[src/rtl/n_shift_tx_if.sv]
// Load handshake and serial-side signals of the n_shift_tx transmitter.
interface n_shift_tx_if #(
   parameter int N = 7
) ();
   logic         load_valid;
   logic         load_ready;
   logic [N-1:0] din;
   logic         sr_out;
   logic         sr_en;
   logic         busy;
   logic         done;

   modport master (
      output load_valid, din,
      input  load_ready, sr_out, sr_en, busy, done
   );

   modport slave (
      input  load_valid, din,
      output load_ready, sr_out, sr_en, busy, done
   );
endinterface

[src/rtl/n_shift_tx.sv]
// Parallel-in, serial-out transmitter: sends an N-bit word LSB first, one
// sr_en strobe per bit, with an optional DIV-cycle bit period.
module n_shift_tx #(
   parameter int N   = 7,
   parameter int DIV = 1
) (
   input  logic        clk,
   input  logic        rst,
   n_shift_tx_if.slave bus
);

   localparam int BW = $clog2(N);
   localparam int DW = (DIV > 1) ? $clog2(DIV) : 1;
   localparam logic [BW-1:0] BIT_LAST = BW'(N - 1);
   localparam logic [DW-1:0] DIV_LAST = DW'(DIV - 1);

   typedef enum logic {
      IDLE  = 1'b0,
      SHIFT = 1'b1
   } state_t;

   state_t          r_state;
   state_t          w_next;
   logic [N-1:0]    r_sh;
   logic [BW-1:0]   r_bit;
   logic [DW-1:0]   r_div;
   logic            w_accept;
   logic            w_strobe;
   logic            w_last;

   // NOTE: reset is sampled on the clock edge only, so it sits inside the
   // clocked branch rather than in the sensitivity list.
   always_ff @(posedge clk) begin
      if (!rst) r_state <= IDLE;
      else      r_state <= w_next;
   end

   // NOTE: every signal gets a default before the case so no latch is inferred.
   always_comb begin
      w_next   = r_state;
      w_accept = 1'b0;
      w_strobe = 1'b0;
      w_last   = 1'b0;
      case (r_state)
         IDLE: begin
            if (bus.load_valid) begin
               w_accept = 1'b1;
               w_next   = SHIFT;
            end
         end
         SHIFT: begin
            w_strobe = (r_div == DIV_LAST);
            w_last   = w_strobe && (r_bit == BIT_LAST);
            if (w_last) w_next = IDLE;
         end
         default: w_next = IDLE;
      endcase
   end

   // Zero-fill on shift leaves sh empty after the last bit, so sr_out idles at 0.
   always_ff @(posedge clk) begin
      if (!rst) begin
         r_sh  <= '0;
         r_bit <= '0;
         r_div <= '0;
      end else if (w_accept) begin
         r_sh  <= bus.din;
         r_bit <= '0;
         r_div <= '0;
      end else if (w_strobe) begin
         r_sh  <= {1'b0, r_sh[N-1:1]};
         r_div <= '0;
         if (!w_last) r_bit <= r_bit + BW'(1);
      end else if (r_state == SHIFT) begin
         r_div <= r_div + DW'(1);
      end
   end

   assign bus.load_ready = (r_state == IDLE);
   assign bus.busy       = (r_state == SHIFT);
   assign bus.sr_out     = r_sh[0];
   assign bus.sr_en      = w_strobe;
   assign bus.done       = w_last;

endmodule

[src/flat_wrapper.sv]
// flat-port wrapper written by rule: the top's interface ports become plain ports
module n_shift_tx_flat 
#(
   parameter int N   = 7,
   parameter int DIV = 1
)
  (clk, rst, bus_load_valid, bus_din, bus_load_ready, bus_sr_out, bus_sr_en, bus_busy, bus_done);
  n_shift_tx_if #(.N(N)) bus_i ();
  input  logic clk;
  input  logic rst;
  input wire logic [$bits(bus_i.load_valid)-1:0] bus_load_valid;
  input wire logic [$bits(bus_i.din)-1:0] bus_din;
  output wire logic [$bits(bus_i.load_ready)-1:0] bus_load_ready;
  output wire logic [$bits(bus_i.sr_out)-1:0] bus_sr_out;
  output wire logic [$bits(bus_i.sr_en)-1:0] bus_sr_en;
  output wire logic [$bits(bus_i.busy)-1:0] bus_busy;
  output wire logic [$bits(bus_i.done)-1:0] bus_done;
  assign bus_i.load_valid = bus_load_valid;
  assign bus_i.din = bus_din;
  assign bus_load_ready = bus_i.load_ready;
  assign bus_sr_out = bus_i.sr_out;
  assign bus_sr_en = bus_i.sr_en;
  assign bus_busy = bus_i.busy;
  assign bus_done = bus_i.done;
  n_shift_tx #(.N(N), .DIV(DIV)) u_core (.clk(clk), .rst(rst), .bus(bus_i));
endmodule
[config.mk]
export PLATFORM = asap7
export DESIGN_NAME = n_shift_tx_flat
export DESIGN_NICKNAME = d
export VERILOG_FILES = /design/src/rtl/n_shift_tx_if.sv /design/src/rtl/n_shift_tx.sv /design/src/flat_wrapper.sv
export SDC_FILE = /design/constraint.sdc
export NUM_CORES = 1
export LEC_CHECK = 0
export BUFFER_PORTS_ARGS = -buffer_cell BUFx2_ASAP7_75t_R
export CELL_PAD_IN_SITES_DETAIL_PLACEMENT = 1
export CELL_PAD_IN_SITES_GLOBAL_PLACEMENT = 1
export CORE_UTILIZATION = 41
export CORNER = WC
export CTS_CLUSTER_SIZE = 14
export DETAILED_ROUTE_END_ITERATION = 7
export PLACE_DENSITY_LB_ADDON = 0.1
export SLEW_MARGIN = 20
export SYNTH_ARGS = -nofsm -noshare
export SYNTH_HDL_FRONTEND = slang
export SYNTH_SLANG_ARGS = --single-unit
[constraint.sdc]
# times in ps, capacitances in fF
create_clock -name clk -period 384 [get_ports clk]
set_input_delay 57.6 -clock clk [delete_from_list [all_inputs] [get_ports clk]]
set_output_delay 57.6 -clock clk [all_outputs]
set_load 1 [all_outputs]
# After elaboration in Yosys (flattened, before gate mapping)
# Cells that the tools add are included.
# W data, S select, Z words.
[word_totals]
reg_bits = 12
wordCells = 24
[classes]
add_sub_neg = 2
n_eq_ne = 1
n_mux = 8
bitwise = 4
n_reduce_logical = 5
[op_table]
columns = ["cell", "count"]
rows = [
  ["$mux W7", 2],
  ["$mux W1", 5],
  ["$not A1 Y1", 4],
  ["$add A3 B1 Y3 const B", 1],
  ["$eq A3 B3 Y1 const B", 1],
  ["$reduce_or A3 Y1", 1],
  ["$pmux W1 S2", 1],
  ["$reduce_and A2 Y1", 1],
  ["$reduce_bool A2 Y1", 1],
  ["$reduce_or A2 Y1", 1],
  ["$add A1 B1 Y1 const B", 1],
  ["$logic_and A1 B1 Y1", 1],
]

# Depth between registers and ports, before layout
# Gate-level depths: netlist of the first run.
[depth]
word_depth = 5
ltp_mapped = 6
mapped_depth_nobuf = 5

# Least setup slack after synthesis of the first run
# No wires, ideal clock.
[synth_timing]
path_kind = "register to register"
from = "register u_core.r_state, in the netlist u_core.bus.busy"
to = "register u_core.r_sh[2]"
setup_ps = 27.6
arrival_ps = 294.2
required_time_ps = 356.4
path_slack_ps = 62.3
stages_incl_launch_ff = 5
cell_sequence = "DFFHQNx1 -> NAND2x2 -> BUFx3 -> OA211x2 -> BUFx2"
[synth_between]
elab_chain_len = 2
[synth_rtl]
columns = ["item", "line", "source"]
rows = [
  ["from (decl)", "n_shift_tx.sv:22", "state_t r_state;"],
  ["from (signal assigned)", "n_shift_tx.sv:35", "else r_state <= w_next;"],
  ["$mux W1", "n_shift_tx.sv:44", "case (r_state)"],
  ["$mux W7 / $reduce_bool A2 Y1 (equally long branches)", "--", ""],
  ["to (signal assigned)", "n_shift_tx.sv:67", "r_sh <= bus.din;"],
  ["to (signal assigned)", "n_shift_tx.sv:71", "r_sh <= {1'b0, r_sh[N-1:1]};"],
  ["to (decl)", "n_shift_tx.sv:24", "logic [N-1:0] r_sh;"],
]
# Several ways; a longest one is shown, not always the timed one.
# A chain may end at the register's enable or synchronous reset.

# Worst setup path after layout of the first run
[layout_timing]
from = "register u_core.r_div"
to = "output bus_done"
[layout_between]
elab_chain_len = 3
[layout_rtl]
columns = ["item", "line", "source"]
rows = [
  ["from (decl)", "n_shift_tx.sv:26", "logic [DW-1:0] r_div;"],
  ["from (signal assigned)", "n_shift_tx.sv:75", "r_div <= r_div + DW'(1);"],
  ["$not A1 Y1", "n_shift_tx.sv:52", "w_strobe = (r_div == DIV_LAST);"],
  ["$logic_and A1 B1 Y1", "n_shift_tx.sv:53", "w_last = w_strobe && (r_bit == BIT_LAST);"],
  ["$mux W1", "n_shift_tx.sv:44", ""],
  ["to (decl)", "flat_wrapper.sv:17", "output wire logic [$bits(bus_i.done)-1:0] bus_done;"],
]
# No other way between the ends.

==> results of run 1 <==
## power by group
group          leakage, nW  switching [mW]  internal, mW  total [mW]
logic                 81.5         0.00588       0.00786      0.0138
clock network         4.71          0.0103       0.00993      0.0202
registers             33.7         0.00170        0.0315      0.0332
## metal layers
| layer | GRT usage | share of wire | up-vias |
|---|---|---|---|
| M7 | 0 | 0 | - |
| M6 | 0 | 0 | 0 |
| M5 | 0.0256 | 0.044 | 0 |
| M4 | 0.0221 | 0.075 | 8 |
| M3 | 0.0806 | 0.43 | 25 |
| M2 | 0.120 | 0.44 | 333 |
| M1 | - | - | 256 |
## through the flow
step / instance area (um^2) / util / std cells
floorplan: 9.26 / - / 69
finish: 11.0 / 0.510 / 115
detailed placement: 10.6 / 0.494 / 111
CTS: 11.0 / 0.509 / 115
global route: 11.0 / 0.510 / 115
global placement: 10.6 / 0.494 / 111
## tightest hold or removal path: stages
cell and delay (ps):
BUFx2 25, INVx1 12, AND4x1 24
## worst max path at each step
stage                           endpoint  slack (ps)            start
after floorplan           u_core.r_sh[2]          62  u_core.bus.busy
after global placement    u_core.r_sh[1]          54  u_core.bus.busy
after detailed placement  u_core.r_sh[1]          48  u_core.bus.busy
after CTS                      bus_sr_en           2  u_core.bus.busy
after global routing            bus_done           4  u_core.r_bit[0]
final                           bus_done          14     u_core.r_div
## flip-flops by register name, indices dropped and copies added, names as in the netlist
signal           cells
u_core.r_div         1
u_core.r_sh          7
u_core.r_bit         3
u_core.bus.busy      1
## placed cells by master, fill, tap and decap left out, types with 2 or more instances in the layout
| master | count |
|---|---|
| NAND2x2 | 2 |
| OAI21x1 | 7 |
| INVx1 | 3 |
| OR4x1 | 2 |
| OA211x2 | 6 |
| BUFx2 | 21 |
| AND4x1 | 4 |
| DFFHQNx1 | 11 |
| INVx3 | 2 |
| AND3x1 | 6 |
| OA21x2 | 8 |
## repair_timing
action	CTS	global route
endpoints found under the setup margin	0	2
endpoints found under the hold margin	0	0
gates resized for setup	0	1
setup buffers	0	0
## logic make-up (layout without fill, tap and decap cells)
group,Yosys count,count (layout),synth area share
buf+inv,16,28,0.139
xor+xnor,2,2,0.0378
flops,12,12,0.378
compound gates,21,21,0.252
simple gates,18,18,0.194
## area by class of cell
type | count | area, um^2 | area share
clock buffers | 4 | 0.335 | 0.0305
inverters | 6 | 0.365 | 0.0332
multi-input cells | 41 | 4.48 | 0.407
flip-flops and latches | 12 | 3.51 | 0.320
well taps | 34 | 0.991 | 0.0902
repair buffers | 18 | 1.31 | 0.119
==> reports/results.txt, run 1 <==
Via density: 5.41
Routed wire length per instance: 1.38 um
DR WL M4: 12 um
Overall die width: 6.75 um
List of most frequent post-synthesis cells: DFFHQNx1, OA21x2, OAI21x1, AND3x1, OA211x2
Hold endpoint: u_core.r_div
Clock Latency Late Sink: 61 ps
Hold buffers post-CTS: 0
# DRC: 0
WP depth: 4
Tmin final: 370 ps
Endpoints failing hold: 0
Max Freq: 2700 MHz
Pre-antenna DRT Iters: 2
R2R Path End: u_core.r_sh[1]
Delay-heaviest family, CP: flip-flops
Fill cells: 162
Worst path buffer plus inverter count: 2
Startpoint Class: flip-flop
Most used DFF post-synth: DFFHQNx1
Async S/R FF share, synth: 0
Total Power: 0.0672 mW
H-Tree Depth: 1
CP arrival: 312 ps
Crit path max-delay cell type: DFFHQNx1
Most common cell in the netlist: DFFHQNx1
First-pass GRT wire length: 279 um
Netlist Area Pre-Place: 9.26 um^2
Worst Path Required: 326 ps
Number of DRC markers in iteration 0: 12
Share of cells above drive strength 1: 0.543
Peak fanout along the critical path: 9
Total GRT Usage: 0.0499
Final Setup Violations: 0
Synth area leaders: DFFHQNx1, OA21x2, OAI21x1
Post-Synthesis Cells: 69
Netlist cell types: 20
Crit. End Element: primary output
Clk sinks: 12
Setup CP Type: reg -> out
Yosys top cell by area: DFFHQNx1
CTS Buffer Depth: 2
Worst-path cell chain: INVx3 > OR4x1 > NOR2x1 > BUFx2
RSZ-0062 raised after global routing: no
Vias in the first global route: 639
Hold crit path type: in -> reg
Die Area: 45.6 um^2
Diode count: 0
Setup total negative slack: 0 ps
WL M3: 69 um
Status: complete, no violations
Register area share after synthesis: 0.378
Fin. max-slew vios: 0
Post-DP HPWL: 119 um
Max VDD drop: 1.90 mV
Setup ws final: 14.3 ps
Power Dens Cells: 6120 nW/um^2
#FFs+latches synth: 12
Max-cap viol count: 0
Worst path max stage delay: 97 ps
Row cnt: 17
Total CTS buffers: 3
Reg2reg start: u_core.bus.busy
Wirelength, routed: 159 um
Final net count: 92
Placer congestion estimate: 0.471
Worst slew pin tran: 83.2 ps
Crit share post-route: 0.963
CTS tree: built
Reg2reg setup slack: 54 ps
Port Buffers: 14
Core Area: 21.6 um^2
Clk slew on worst S/H paths: 37 ps
Reg2Reg Depth: 4
Final Skew: 3.88 ps
Relative slew slack: 0.740
Vias: 622
Ys Warns: 1
Clock root buffer: BUFx2
I/O pin cnt: 15
M2 WL: 70 um
Dpl ws: 48.3 ps
Leak: 120 nW
Synthesized area per cell: 0.134 um^2
Area share of the largest cell type after synthesis: 0.378
Hold depth: 3
Die height: 6.75 um
Initial core utilization: 0.429
HP Start: bus_load_valid
Area Overhead vs Synth: 18.7%
Pin count of the biggest net entering global routing: 13
Hold_ws: 33.3 ps
Mapped Nets: 79
Total gr overflow: 0
Post-route antenna net violation count: 0
No activity file was read; power rests on OpenSTA's default activity.
==> run 2: changes to the inputs <==
--- a/config.mk
+++ b/config.mk
@@ -12,7 +12,8 @@
 export CORNER = WC
 export CTS_CLUSTER_SIZE = 14
 export DETAILED_ROUTE_END_ITERATION = 7
-export PLACE_DENSITY_LB_ADDON = 0.1
+export PLACE_DENSITY = 0.87
+export REMOVE_ABC_BUFFERS = 1
 export SLEW_MARGIN = 20
 export SYNTH_ARGS = -nofsm -noshare
 export SYNTH_HDL_FRONTEND = slang
==> reports/results.txt, run 2 (synthesis gave the netlist of run 1 again) <==
Most frequent cells in the layout: BUFx2, DFFHQNx1, OA21x2, OAI21x1
Final net count: 93 (+1.1%)
Fin. max-slew vios: 0 (unchanged)
CP arrival: 309 ps (-3 ps)
Tmin final: 367 ps (-2.78 ps)
Vias in the first global route: 679 (+6.3%)
Initial core utilization: 0.429 (unchanged)
Clock root buffer: BUFx2
Clk slew on worst S/H paths: 34 ps (-4 ps)
Leak: 119 nW (-0.92%)
Number of DRC markers in iteration 0: 17 (+5)
Final Skew: 5.05 ps (+1.16 ps)
Peak fanout along the critical path: 9 (unchanged)
Setup CP Type: reg -> out
Routed wire length per instance: 1.45 um (+5.0%)
HP Start: bus_load_valid
Largest register by flop count: u_core.r_sh
Startpoint Class: flip-flop
CTS Buffer Depth: 2 (unchanged)
CTS tree: built
Hold endpoint: u_core.r_div
Hold depth: 3 (unchanged)
Clk sinks: 12 (unchanged)
Delay-heaviest family, CP: flip-flops
Worst-path cell chain: INVx3 > OR4x1 > NOR2x1 > BUFx2
Most common cell after layout, fill and taps aside: BUFx2
Worst path max stage delay: 95 ps (-2 ps)
Setup total negative slack: 0 ps (unchanged)
Hold crit path type: in -> reg
Diode count: 0 (unchanged)
Pin count of the biggest net entering global routing: 13 (unchanged)
Area Overhead vs Synth: 18.3%
Vias: 639 (+2.7%)
Max-cap viol count: 0 (unchanged)
Reg2reg setup slack: 78 ps (+24 ps)
H-Tree Depth: 1 (unchanged)
RSZ-0062 raised after global routing: no
Port Buffers: 14 (unchanged)
Max Freq: 2730 MHz (+0.76%)
Endpoints failing hold: 0 (unchanged)
Core Area: 21.6 um^2 (unchanged)
Share of cells above drive strength 1: 0.531 (-0.0123)
Register area: 3.50 um^2 (-0.41%)
First-pass GRT wire length: 290 um (+3.9%)
Die height: 6.75 um (unchanged)
Wirelength, routed: 167 um (+5.0%)
Relative slew slack: 0.766 (+0.0266)
Largest register FFs: 7 (unchanged)
Reg2reg start: u_core.bus.busy
Hold buffers post-CTS: 0 (unchanged)
Crit. End Element: primary output
Fill cells: 156 (-3.7%)
Biggest regs: u_core.r_sh: 7 flops, u_core.r_bit: 3 flops
Placer congestion estimate: 0.463 (-1.8%)
Total gr overflow: 0 (unchanged)
Multi-input gate area: 4.48 um^2 (unchanged)
Total CTS buffers: 3 (unchanged)
Worst slew pin tran: 74.7 ps (-8.50 ps)
Status: complete, no violations
Die Area: 45.6 um^2 (unchanged)
Clock Latency Late Sink: 60 ps (about the same)
Crit share post-route: 0.956 (-0.00725)
Row cnt: 17 (unchanged)
I/O pin cnt: 15 (unchanged)
Max VDD drop: 2.06 mV (+8.5%)
Post-route antenna net violation count: 0 (unchanged)
Worst path buffer plus inverter count: 2 (unchanged)
Pre-antenna DRT Iters: 2 (unchanged)
Overall die width: 6.75 um (unchanged)
Final Setup Violations: 0 (unchanged)
Reg2Reg Depth: 5 (+1)
Crit path max-delay cell type: DFFHQNx1
Via density: 5.56 (+2.7%)
# DRC: 0 (unchanged)
Total GRT Usage: 0.0538 (+0.00387)
Power Dens Cells: 5710 nW/um^2 (-6.7%)
Hold_ws: 37.3 ps (+4.00 ps)
Post-DP HPWL: 131 um (+10%)
R2R Path End: u_core.r_sh[1]
Worst Path Required: 326 ps (about the same)
run 2: worst max-delay path by stage:
stage,slack (ps),cells past startpoint,to,startpoint
floorplan,28,3,u_core.r_sh[6],u_core.bus.busy
global placement,73,5,u_core.r_sh[5],u_core.bus.busy
detailed placement,65,5,u_core.r_sh[2],u_core.bus.busy
CTS,14,4,bus_done,u_core.r_div
global route,2,4,bus_done,u_core.r_div
finish,17,4,bus_done,u_core.r_div
run 2: per-stage QoR:
| step | total power, mW | setup slack (ps) | instance area (um^2) | cells | utilization |
|---|---|---|---|---|---|
| 3_5_place_dp | 0.0484 | 65.3 | 10.7 | 112 | 0.497 |
| 4_1_cts | 0.0627 | 14.1 | 10.9 | 115 | 0.507 |
| 6_report | 0.0625 | 17.1 | 10.9 | 115 | 0.508 |
| 3_3_place_gp | 0.0481 | 73.2 | 10.7 | 112 | 0.497 |
| 2_1_floorplan | 0.0443 | 28.0 | 8.34 | 59 | - |
| 5_1_grt | 0.0647 | 2.46 | 10.9 | 115 | 0.508 |
run 2: worst reg2reg max path, stage by stage, from the launching register on:
cell	delay, ps
DFFHQNx1	84
BUFx3	49
NAND2x2	40
BUFx2	54
OAI21x1	22
OA211x2	55
run 2: layer usage:
metal | wire length [um] | GRT usage
M2 | 61 | 0.107
M3 | 83 | 0.105
M4 | 15 | 0.0346
M5 | 7 | 0.0177
M6 | 0 | 0
M7 | 0 | 0
run 2: layout make-up:
type | count | share of cell area
multi-input cells | 41 | 0.409
flip-flops and latches | 12 | 0.320
repair buffers | 19 | 0.128
well taps | 34 | 0.0905
inverters | 6 | 0.0333
clock buffers | 3 | 0.0200
run 2: where the power goes:
group / switching (mW) / internal (mW)
registers: 0.00126 / 0.0315
clock network: 0.00888 / 0.00626
logic: 0.00643 / 0.00806
total: 0.0166 / 0.0458
run 2: timing repair:
| item | in CTS | in global routing |
|---|---|---|
| resized for setup | 0 | 1 |
| setup buffers | 0 | 0 |
| endpoints found under the setup margin | 0 | 1 |
==> run 3: changes to the inputs <==
==> constraint.sdc (replaced) <==
# times in ps, capacitances in fF
create_clock -name clk -period 360 [get_ports clk]
set_input_delay 54 -clock clk [delete_from_list [all_inputs] [get_ports clk]]
set_output_delay 54 -clock clk [all_outputs]
set_load 1 [all_outputs]
==> reports/results.txt, run 3 (synthesis gave the netlist of run 1 again) <==
H-Tree Depth: 1 (unchanged)
Pin count of the biggest net entering global routing: 13 (unchanged)
Setup ws final: 13.6 ps (-3.45 ps)
Setup CP Type: reg -> out
Max-cap viol count: 0 (unchanged)
Area Overhead vs Synth: 19.7%
Diode count: 0 (unchanged)
Clk slew on worst S/H paths: 32 ps (about the same)
Relative slew slack: 0.705 (-0.0616)
Hold buffers post-CTS: 0 (unchanged)
Final Util: 0.514 (+0.00609)
Final net count: 94 (+1.1%)
Initial core utilization: 0.429 (unchanged)
Final Setup Violations: 0 (unchanged)
Dpl cells: 111 (-0.89%)
Status: complete, no violations
Wirelength, routed: 175 um (+4.8%)
I/O pin cnt: 15 (unchanged)
Largest register FFs: 7 (unchanged)
CTS Buffer Depth: 2 (unchanged)
Via density: 5.60 (+0.84%)
Crit path max-delay cell type: DFFHQNx1
Crit. End Element: primary output
Worst path buffer plus inverter count: 3 (+1)
CP arrival: 292 ps (-17 ps)
Clock Latency Late Sink: 59 ps (about the same)
Post-route antenna net violation count: 0 (unchanged)
Routed wire length per instance: 1.51 um (+3.9%)
Biggest regs: u_core.r_sh: 7 flops, u_core.r_bit: 3 flops
WL M3: 89 um (+7.2%)
Max VDD drop: 2.07 mV (+0.79%)
Fin. max-slew vios: 0 (unchanged)
Row cnt: 17 (unchanged)
Number of DRC markers in iteration 0: 25 (+8)
Port Buffers: 14 (unchanged)
Most common cell after layout, fill and taps aside: BUFx2
Peak fanout along the critical path: 7 (-2)
Reg2Reg Depth: 4 (-1)
Dpl ws: 32.6 ps (-32.8 ps)
Most frequent CP cell: BUFx2
Pre-antenna DRT Iters: 2 (unchanged)
CTS tree: built
Endpoints failing hold: 0 (unchanged)
Total CTS buffers: 3 (unchanged)
Post-CTS sizing: 0 (unchanged)
Vias: 650 (+1.7%)
Fill cells: 152 (-2.6%)
Leak: 123 nW (+3.3%)
Largest register by flop count: u_core.r_sh
Overall die width: 6.75 um (unchanged)
Core Area: 21.6 um^2 (unchanged)
Vias in the first global route: 649 (-4.4%)
Hold depth: 3 (unchanged)
Worst Path Required: 306 ps (-20 ps)
Setup total negative slack: 0 ps (unchanged)
WP depth: 4 (unchanged)
Die height: 6.75 um (unchanged)
Hold crit path type: in -> reg
Delay-heaviest family, CP: buffers and inverters
Die Area: 45.6 um^2 (unchanged)
Crit share post-route: 0.962
Total GRT Usage: 0.0518 (-0.00202)
Worst path max stage delay: 96 ps (about the same)
Tmin final: 346 ps
Total Power: 0.0670 mW (+7.2%)
Clock root buffer: BUFx2
First-pass GRT wire length: 281 um (-3.1%)
RSZ-0062 raised after global routing: no
Worst slew pin tran: 94.4 ps (+19.7 ps)
Startpoint Class: flip-flop
Most frequent cells in the layout: BUFx2, DFFHQNx1, OA21x2, OAI21x1
Final Skew: 3.61 ps (-1.44 ps)
Share of cells above drive strength 1: 0.537 (+0.00572)
DR WL M4: 15 um (unchanged)
# DRC: 0 (unchanged)
Power Dens Cells: 6050 nW/um^2 (+5.9%)
Post-DP HPWL: 129 um (-2.1%)
Clk sinks: 12 (unchanged)
Worst-path cell chain: BUFx2 > NAND2x2 > INVx3 > BUFx2
Total gr overflow: 0 (unchanged)
Max Freq: 2890 MHz
Finished Layout Cells: 116 (+0.87%)
M2 WL: 64 um (+4.9%)
Placer congestion estimate: 0.460 (-0.52%)
## run 3: final timing paths
path                         from              end  slack (ps)
setup / recovery     u_core.r_div        bus_sr_en          14
hold / removal     bus_load_valid     u_core.r_div          32
setup reg to reg  u_core.bus.busy  u_core.r_bit[2]          31
hold reg to reg    u_core.r_sh[6]   u_core.r_sh[6]          98
## run 3: what timing repair did
| item | 4_1_cts | 5_1_grt |
|---|---|---|
| setup buffers | 2 | 0 |
| setup endpoints to repair | 1 | 1 |
| cloned | 0 | 0 |
| hold endpoints to repair | 0 | 0 |
| pin swaps | 0 | 1 |
## run 3: tightest hold or removal path, stage by stage
cell	delay (ps)
BUFx2	25
INVx1	12
AND4x1	23
## run 3: per-stage QoR
step / instance area (um^2) / hold WS (ps)
after floorplan: 8.34 / 57.3
after global placement: 10.7 / 97.1
final: 11.1 / 32.2
after detailed placement: 10.7 / 98.6
after global routing: 11.1 / 31.3
after CTS: 11.1 / 31.1
## run 3: cell type report
type,instances,area [um^2],area share
multi-input combinational,41,4.48,0.404
sequential,12,3.50,0.316
timing repair buffer,20,1.53,0.138
tap,34,0.991,0.0895
inverter,6,0.365,0.0329
clock buffer,3,0.219,0.0197
## run 3: power breakdown
part	leakage, nW	switching, mW	total [mW]	internal, mW
Combinational	86.8	0.00684	0.0157	0.00880
Sequential	33.1	0.00149	0.0351	0.0336
Clock	2.83	0.00950	0.0162	0.00668
## run 3: per-layer routing
layer	part of all wire	GRT usage	vias to the layer above
M1	-	-	259
M2	0.37	0.100	340
M3	0.51	0.108	38
M4	0.086	0.0327	13
M5	0.023	0.0108	0
M6	0	0	0
M7	0	0	-
